### src/rtl/game_pkg.sv
// Shared game definitions: player state encoding, screen and sprite sizes.
package game_pkg;

    typedef enum logic [1:0] {
        ST_IDLE = 2'd0,
        ST_RISE = 2'd1,
        ST_FALL = 2'd2,
        ST_FROZ = 2'd3
    } motion_state_t;

    localparam int SCR_W  = 640;
    localparam int SCR_H  = 480;
    localparam int BLUE_W = 24;
    localparam int BLUE_H = 41;

endpackage

### src/rtl/tick_gen.sv
// Game tick generator: a one-cycle pulse every TICK_DIV clock cycles.
// Shared by the player motion, the slime patrol and the unfreeze timer.
module tick_gen #(
    parameter int TICK_DIV = 1000000
) (
    input  logic clk,
    input  logic rst_n,
    output logic tick
);

    localparam logic [19:0] LAST = 20'(TICK_DIV - 1);

    logic [19:0] count;

    // Free-running divider counting 0..TICK_DIV-1, restarting from 0 on reset
    always_ff @(posedge clk) begin
        if (!rst_n) begin
            count <= '0;
        end else if (count == LAST) begin
            count <= '0;
        end else begin
            count <= count + 20'd1;
        end
    end

    assign tick = (count == LAST);

endmodule

### src/rtl/blue_motion.sv
// Blue player position and physics: walking, fixed-arc jump with integer
// gravity, floor landing, and a lock-in-place mode while frozen by a slime.
module blue_motion
    import game_pkg::*;
#(
    parameter int         TICK_DIV = 1000000,
    parameter logic [9:0] X_INIT   = 10'd40,
    parameter logic [9:0] X_MAX    = 10'd616,
    parameter logic [8:0] FLOOR_Y  = 9'd400,
    parameter logic [9:0] STEP_X   = 10'd2,
    parameter logic [4:0] JUMP_V   = 5'd12,
    parameter logic [4:0] V_MAX    = 5'd12
) (
    input  logic       clk,
    input  logic       rst_n,
    input  logic       key_left,
    input  logic       key_right,
    input  logic       key_jump,
    input  logic       frozen,
    output logic [9:0] x_blue,
    output logic [8:0] y_blue,
    output logic       airborne,
    output logic [1:0] state_o
);

    motion_state_t state;
    logic [4:0]    vy;
    logic          tick;
    logic [10:0]   x_right;
    logic [9:0]    x_next;
    logic [9:0]    y_fall_sum;
    logic [4:0]    vy_inc;

    tick_gen #(.TICK_DIV(TICK_DIV)) u_tick (
        .clk   (clk),
        .rst_n (rst_n),
        .tick  (tick)
    );

    assign x_right    = {1'b0, x_blue} + {1'b0, STEP_X};
    assign y_fall_sum = {1'b0, y_blue} + {5'd0, vy};
    assign vy_inc     = (vy >= V_MAX) ? V_MAX : vy + 5'd1;

    // Next horizontal position, clamped to the screen edges; opposing keys cancel
    always_comb begin
        x_next = x_blue;
        if (key_left && !key_right) begin
            x_next = (x_blue < STEP_X) ? 10'd0 : x_blue - STEP_X;
        end else if (key_right && !key_left) begin
            x_next = (x_right > {1'b0, X_MAX}) ? X_MAX : x_right[9:0];
        end
    end

    // Motion FSM: freeze overrides everything, thaw is immediate, physics steps on ticks
    always_ff @(posedge clk) begin
        if (!rst_n) begin
            state    <= ST_IDLE;
            x_blue   <= X_INIT;
            y_blue   <= FLOOR_Y;
            vy       <= 5'd0;
            airborne <= 1'b0;
        end else if (frozen) begin
            state    <= ST_FROZ;
            airborne <= 1'b0;
        end else if (state == ST_FROZ) begin
            if (y_blue == FLOOR_Y) begin
                state    <= ST_IDLE;
                airborne <= 1'b0;
            end else begin
                state    <= ST_FALL;
                vy       <= 5'd0;
                airborne <= 1'b1;
            end
        end else if (tick) begin
            x_blue <= x_next;
            case (state)
                ST_IDLE: begin
                    if (key_jump) begin
                        state    <= ST_RISE;
                        vy       <= JUMP_V;
                        airborne <= 1'b1;
                    end
                end
                ST_RISE: begin
                    if (y_blue < {4'd0, vy}) begin
                        y_blue <= 9'd0;
                        vy     <= 5'd0;
                        state  <= ST_FALL;
                    end else begin
                        y_blue <= y_blue - {4'd0, vy};
                        vy     <= vy - 5'd1;
                        if (vy == 5'd1) begin
                            state <= ST_FALL;
                        end
                    end
                end
                ST_FALL: begin
                    if (y_fall_sum >= {1'b0, FLOOR_Y}) begin
                        y_blue   <= FLOOR_Y;
                        vy       <= 5'd0;
                        state    <= ST_IDLE;
                        airborne <= 1'b0;
                    end else begin
                        y_blue <= y_fall_sum[8:0];
                        vy     <= vy_inc;
                    end
                end
                default: begin
                end
            endcase
        end
    end

    assign state_o = state;

endmodule
### config.mk
export PLATFORM = asap7
export DESIGN_NAME = blue_motion
export DESIGN_NICKNAME = d
export VERILOG_FILES = /design/src/rtl/game_pkg.sv /design/src/rtl/tick_gen.sv /design/src/rtl/blue_motion.sv
export SDC_FILE = /design/constraint.sdc
export NUM_CORES = 1
export LEC_CHECK = 0
export ABC_CLOCK_PERIOD_IN_PS = 365
export BUFFER_PORTS_ARGS = -buffer_cell BUFx3_ASAP7_75t_R
export CAP_MARGIN = 30
export CORE_ASPECT_RATIO = 0.9
export CORE_UTILIZATION = 35
export CORNER = BC
export DETAILED_ROUTE_END_ITERATION = 16
export GPL_TIMING_DRIVEN = 0
export PLACE_DENSITY = 0.64
export SYNTH_ARGS = -nofsm -noshare
export SYNTH_HDL_FRONTEND = slang
export SYNTH_SLANG_ARGS = --single-unit
### constraint.sdc
# times in ps, capacitances in fF
create_clock -name clk -period 365 [get_ports clk]
set_input_delay 54.75 -clock clk [delete_from_list [all_inputs] [get_ports clk]]
set_output_delay 54.75 -clock clk [all_outputs]
set_load 3 [all_outputs]
### Word-level counts from Yosys, hierarchy flattened

Index checks and enable logic that the tools add are counted.

| word-level totals | value |
|---|---|
| output and inout port bits | 22 |
| input port bits | 6 |
| bits in registers | 47 |
| logic and storage cells | 82 |

| cells by class | value |
|---|---|
| add/subtract/negate cells | 7 |
| multiplexer cells | 30 |
| magnitude comparators | 5 |
| equal/unequal tests | 12 |
| reductions and logical operators | 19 |
| bitwise logic cells | 3 |

Operators by type and width:

| cell | number |
|---|---|
| $mux 10 | 4 |
| $mux 5 | 7 |
| $add 20x1->20 const B | 1 |
| $eq 20x20->1 const B | 1 |
| $mux 9 | 2 |
| $pmux 9 s2 | 1 |
| $mux 2 | 8 |
| $pmux 5 s3 | 1 |
| $reduce_and 4->1 | 3 |
| $add 10x2->11 const B | 1 |
| $gt 11x10->1 const B | 1 |
| $add 9x5->10 | 1 |
| $ge 10x9->1 const B | 1 |
| $lt 10x2->1 const B | 1 |
| $reduce_and 5->1 | 2 |
| $sub 10x2->10 const B | 1 |
| $eq 9x9->1 const B | 1 |
| $lt 9x5->1 | 1 |
| $sub 9x5->9 | 1 |
| $ne 4x4->1 const B | 2 |
| $ne 3x3->1 const B | 2 |
| $pmux 2 s3 | 1 |
| $reduce_bool 2->1 | 3 |
| $reduce_bool 3->1 | 2 |
| other kinds (17) | 27 |

### Depth between registers and ports, before layout

Gate-level depths: netlist of run 1.

| logic depth | value |
|---|---|
| depth in word-level cells | 7 |
| gate-level depth with buffers | 13 |
| mapped depth without buffers | 12 |

### Modules after synthesis

A second synthesis of run 1 with hierarchy kept.

| unflattened totals | value |
|---|---|
| cells, all modules | 414 |
| area total of the unflattened synthesis | 49.762 µm² |

By module, submodules not included:

| module | cells each | instances | seq. area each (µm²) | area an instance (µm²) |
|---|---|---|---|---|
| blue_motion | 304 | 1 | 7.582 | 34.730 |
| tick_gen | 110 | 1 | 5.832 | 15.032 |

### Least setup slack after synthesis of run 1

No wires, ideal clock.

| timing | value |
|---|---|
| path type | flip-flop to flip-flop |
| from | reg vy[0] |
| to | reg y_blue[1] |
| clock period less this slack | 285.8 ps |
| path slack | 79.2 ps |
| stages on the path, launching flop included | 13 |
| path buffers | 1 |
| arrival | 275.7 ps |
| required time | 354.9 ps |
| library setup time | 10.1 ps |
| path through | DFFHQNx1 -> BUFx3 -> INVx1 -> AND2x2 -> AO21x1 -> OAI21x1 -> MAJx2 -> FAx1 -> MAJx2 -> AND3x1 -> NOR2x1 -> AO32x1 -> OA211x2 |

| on the way | value |
|---|---|
| word-level cells in the longest chain between the ends | 4 |
| elaborated cells between the ends (all ways) | 7 |
| classes of those cells | add/sub: 2; order compare: 2; mux: 3 |

RTL lines:

| element | RTL line | RTL |
|---|---|---|
| start, declared | blue_motion.sv:27 | `logic [4:0] vy;` |
| start signal, assigned | blue_motion.sv:91 | `vy <= vy - 5'd1;` |
| start signal, assigned | blue_motion.sv:105 | `vy <= vy_inc;` |
| $add 9x5->10 | blue_motion.sv:41 | `assign y_fall_sum = {1'b0, y_blue} + {5'd0, vy};` |
| $ge 10x9->1 | blue_motion.sv:98 | `if (y_fall_sum >= {1'b0, FLOOR_Y}) begin` |
| $mux 9 | blue_motion.sv:98 |  |
| $pmux 9 s2 (*) | blue_motion.sv:76 | `case (state)` |
| end signal, assigned | blue_motion.sv:90 | `y_blue <= y_blue - {4'd0, vy};` |
| end signal, assigned | blue_motion.sv:104 | `y_blue <= y_fall_sum[8:0];` |
| end, declared | blue_motion.sv:21 | `output logic [8:0] y_blue,` |

Mark *: on every way between the ends. The rest lies on a longest branch, timed or not.
A chain may end at the register's enable or synchronous reset.

### Worst setup path in the final report of run 1

Ends and elaborated chain as after synthesis.

==> impl_metrics.tcl, run 1 <==
set metrics [dict create \
    die_w_um 14.6 \
    finalHoldViolations 0 \
    final_cell_mix "46 x DFFHQNx1, 43 x INVx1, 35 x AND3x1" \
    min_period_ps 306 \
    clockRootBuffer "BUFx4" \
    hpwl_um 800 \
    worstPathMaxFanout 10 \
    drt-initial-drc-count 105 \
    cts_tree "built" \
    dp_slack_ps 56.2 \
    chipHeight_um 13.4 \
    grt.total_usage_pct 6.74 \
    crit_required_ps 409 \
    initial_core_util_pct 36.1 \
    cp.arrival_ps 351 \
    synth_cell_types 35 \
    hold_depth 2 \
    fin_crit_sh_pct 83.9 \
    cts_setup_buffers 0 \
    gp_congestion 0.560 \
    yosysWarningCount 1 \
    drc 0 \
    multiInputGateArea_um2 32.7 \
    clkLatencyLatePin_ps 45 \
    num_antenna_cells 0 \
    ios 28 \
    syn_area_um2 50.3 \
    std_cell_rows 41 \
    design_area_um2 55.9 \
    max-vdd-ir-drop_mv 2.52 \
    htree_levels 2 \
    layout_commonest_cell "DFFHQNx1" \
    vias 3905 \
    hold_buffers 0 \
    grt_max_degree 15 \
    p_leak_nw 39.8 \
    area_growth_pct 11.3 \
    fin_tns_setup_ps 0 \
    max_freq_mhz 3270 \
    worstMarginPinSlew_ps 56.4 \
    maxCapViolations 0 \
    power_mw 0.380 \
    vias_per_cell 7.20 \
    setup_viol 0 \
    clkTransAtPathRegs_ps 22 \
    core-area_um2 139 \
    status "finished clean" \
    async_flop_share_pct 0 \
    slew_headroom_pct 82.4 \
    rsz0062_at_grt "no" \
    dr.pass1.iters 4 \
    dieArea_um2 196 \
    slew_violations 0 \
    synth_nets 437 \
    fin_ws_ps 58.8 \
    wl_per_cell_um 1.93 \
    drive_gt1_share_pct 36.7 \
    seq_area_frac_synth_pct 26.7 \
    dpl_cell_area_um2 54.9 \
    routed_wl_um 1050 \
    ff_latch_area_um2 13.4 \
    final_nets 469 \
    cp-start-kind "flip-flop" \
    cts_resized 0 \
    portBuffers 25 \
    numClockSinks 46 \
    skew_ps 3.22 \
    synth_cells 427 \
    grt_overflow 0 \
    critPathCaptureType "flip-flop" \
    hp-class "in -> reg" \
    synth_top_area_share_pct 26.7 \
    path_class "reg -> reg" \
    worstRegToRegCells 12 \
    ant_nets 0 \
    ys_ff_latch 46 \
    grt_pass1_wl_um 1710 \
    nFillCells 697 \
    synthTopCellsByArea "DFFHQNx1 27%, AND3x1 6.1%, AO21x1 5.2%, AND2x2 4.7%, OA21x2 4.7%" \
    grt_pass1_vias 3542 \
    p_per_area_mw_per_mm2 6800 \
    ctsLongestPathBuffers 2 \
    yosys_most_used_dff "DFFHQNx1" \
    cts_buffers 5 \
    synth_top_cell_by_area "DFFHQNx1" \
    syn_area_per_cell_um2 0.118 \
]
synthesized netlist by cell type (16+ instances only):
cell type   n
AND2x2     27
OR3x1      18
AND4x1     16
NAND2x1    21
NOR2x1     16
DFFHQNx1   46
AND3x1     35
AO21x1     30
BUFx2      24
OA211x2    17
INVx1      43
OA21x2     23
logic make-up (layout without fill, tap and decap cells):
group	Yosys count	count (layout)	share of synthesized area [%]
xor+xnor	19	19	6.06
simple gates	168	168	30.9
fa+ha+maj	8	8	2.67
other cells	1	1	0.0870
compound gates	114	114	25.5
buf+inv	71	104	8.15
flops	46	46	26.7
cell type report:
type	count	area share, %
plain buffers	28	3.96
tie cells	1	0.0782
multi-input cells	309	58.5
clock buffers	7	1.82
well taps	82	4.27
repair buffers	25	3.91
inverters	43	3.36
clock inverters	1	0.130
flip-flops and latches	46	24.0
registers in the layout, summed over array words and instances, names as in the netlist:
name          flops
state_o           2
airborne          1
vy                5
x_blue            9
u_tick.count     20
y_blue            9
final timing paths:
kind	start	endpoint	slack [ps]
max	vy[0]	y_blue[1]	59
min	frozen	state_o[1]	30
max reg2reg	vy[0]	y_blue[1]	59
min reg2reg	airborne	airborne	42
report_power, final:
| group | switching [mW] | leakage, nW | internal, mW |
|---|---|---|---|
| clock | 0.0686 | 0.930 | 0.0743 |
| combinational | 0.0265 | 31.5 | 0.0180 |
| sequential | 0.00189 | 7.35 | 0.191 |
| total | 0.0970 | 39.8 | 0.283 |
per-stage QoR:
| step | utilization, % | hold WS, ps | std cells |
|---|---|---|---|
| floorplan | - | 39.0 | 427 |
| global placement | 39.4 | 40.6 | 534 |
| detailed placement | 39.4 | 40.8 | 534 |
| CTS | 40.2 | 28.0 | 542 |
| global route | 40.2 | 27.9 | 542 |
| finish | 40.2 | 30.0 | 542 |
routing by layer:
layer	vias to the layer above	part of all wire (%)	track usage, %	routed length, um
M7	-	0	0	0
M6	0	0	0	0
M5	0	2.4	1.96	25
M4	26	7.8	1.73	82
M3	188	46	12.4	485
M2	2120	43	17.0	454
M1	1571	-	-	-
worst max-delay path: stages (launching register included):
cell and delay (ps):
DFFHQNx1 37, BUFx3 21, INVx1 16, AND2x2 23
AO21x1 18, OAI21x1 9, MAJx2 22, FAx1 22
MAJx2 30, AND3x1 27, NOR2x1 24, AO32x1 30
OA211x2 23
Note: power is estimated with default switching activity, not from simulation.
==> inputs of run 2 (changes only) <==
ABC_CLOCK_PERIOD_IN_PS = 310   (was 365)
clock period = 310 ps   (was 365 ps; I/O delays follow)
==> run 2 against run 1 <==
Compared with the run above: global-route usage is the same; flip-flop and latch count is the same; sequential power grew 18%; final cell count is the same; sequential share of layout area is essentially flat; worst setup slack lost 49 ps; count of clock-buffer cells in the layout is the same; critical path depth is the same; largest cell class unchanged.
==> impl_metrics.tcl, run 2 (synthesis gave the netlist of run 1 again) <==
set metrics [dict create \
    ctsLongestPathBuffers 2 \
    cp.arrival_ps 344 \
    drive_gt1_share_pct 37.0 \
    wl_m3_um 492 \
    worstMarginPinSlew_ps 56.7 \
    hpwl_um 800 \
    skew_ps 3.46 \
    max-vdd-ir-drop_mv 2.97 \
    routed_wl_um 1050 \
    chipHeight_um 13.4 \
    cts_tree "built" \
    dr_wl_m4_um 72 \
    clockRootBuffer "BUFx4" \
    status "finished clean" \
    dp_slack_ps 1.24 \
    wl_per_cell_um 1.94 \
    post-route-util_pct 40.2 \
    grt_pass1_wl_um 1710 \
    fin_ws_ps 10.1 \
    ios 28 \
    multiInputGateArea_um2 32.8 \
    slew_violations 0 \
    core-area_um2 139 \
    p_per_area_mw_per_mm2 8010 \
    highest_layer "M5" \
    final_cell_mix "46 x DFFHQNx1, 43 x INVx1, 35 x AND3x1" \
    hold_buffers 0 \
    nFillCells 697 \
    vias_per_cell 7.26 \
    crit_required_ps 354 \
    initial_core_util_pct 36.1 \
    top_regs "u_tick.count x20, x_blue x9, y_blue x9" \
    grt_pass1_vias 3542 \
    hold-worst-slack_ps 22.0 \
    fin_tns_setup_ps 0 \
    fin_crit_sh_pct 96.7 \
    maxCapViolations 0 \
    largest_register_ff_count 20 \
    setup_viol 0 \
    routedLengthm2_um 464 \
    path_class "reg -> reg" \
    critPathCaptureType "flip-flop" \
    min_period_ps 300 \
    final_nets 469 \
    ff2ff_setup_slack_ps 10 \
    numClockSinks 46 \
    rsz0062_at_grt "no" \
    vias 3937 \
    layout_commonest_cell "DFFHQNx1" \
    cp-start-kind "flip-flop" \
    hp-class "in -> reg" \
    dr.pass1.iters 4 \
    clkLatencyLatePin_ps 45 \
    max_freq_mhz 3330 \
    drc 0 \
    finalHoldViolations 0 \
    grt.total_usage_pct 6.74 \
    ff_latch_area_um2 13.4 \
    clkTransAtPathRegs_ps 22 \
    gp_congestion 0.560 \
    dieArea_um2 196 \
    p_leak_nw 39.9 \
    worstPathMaxFanout 10 \
    grt_max_degree 15 \
    cts_buffers 5 \
    die_w_um 14.6 \
    portBuffers 25 \
    grt_overflow 0 \
    num_antenna_cells 0 \
    top_register "u_tick.count" \
    area_growth_pct 11.4 \
    ant_nets 0 \
    std_cell_rows 41 \
    slew_headroom_pct 82.3 \
    htree_levels 2 \
    drt-initial-drc-count 110 \
]
-- run 2: per-stage QoR --
step | instances | power (mW) | cell area, um^2
after floorplan | 427 | 0.279 | 50.3
after global placement | 534 | 0.288 | 54.9
after detailed placement | 534 | 0.289 | 54.9
after CTS | 542 | 0.451 | 55.9
after global routing | 542 | 0.460 | 56.0
final | 542 | 0.449 | 56.0
-- run 2: where the power goes --
part           internal [mW]  switching, mW
registers              0.225        0.00223
logic                 0.0214         0.0316
clock network         0.0875         0.0808
-- run 2: layer usage --
metal / vias up / track usage, %
M7: - / 0
M6: 0 / 0
M5: 0 / 1.96
M4: 23 / 1.73
M3: 188 / 12.4
M2: 2155 / 17.0
M1: 1571 / -
-- run 2: path summary, 6_finish.rpt --
kind / start / endpoint / cells past startpoint
worst max register to register: vy[0] / y_blue[1] / 12
worst min register to register: airborne / airborne / 1
worst min-delay path: frozen / state_o[1] / 2
worst max-delay path: vy[0] / y_blue[1] / 12
-- run 2: critical path, stage by stage (launching register included) --
cell and delay [ps]:
DFFHQNx1 37, BUFx3 21, INVx1 16, AND2x2 23
AO21x1 18, OAI21x1 9, MAJx2 22, FAx1 22
MAJx2 30, AND3x1 30, NOR2x2 19, AO32x1 26
OA211x2 23
-- run 2: area by class of cell --
cell class              instances  area share [%]
flip-flops and latches         46            24.0
inverters                      43            3.36
multi-input cells             309            58.5
clock buffers                   7            1.82
repair buffers                 25            3.91
clock inverters                 1           0.130
tie cells                       1          0.0781
plain buffers                  28            3.96
well taps                      82            4.27
-- run 2: what timing repair did --
item / 4_1_cts / 5_1_grt
gates resized for setup: 0 / 1
setup endpoints to repair: 0 / 2
setup buffers: 0 / 0
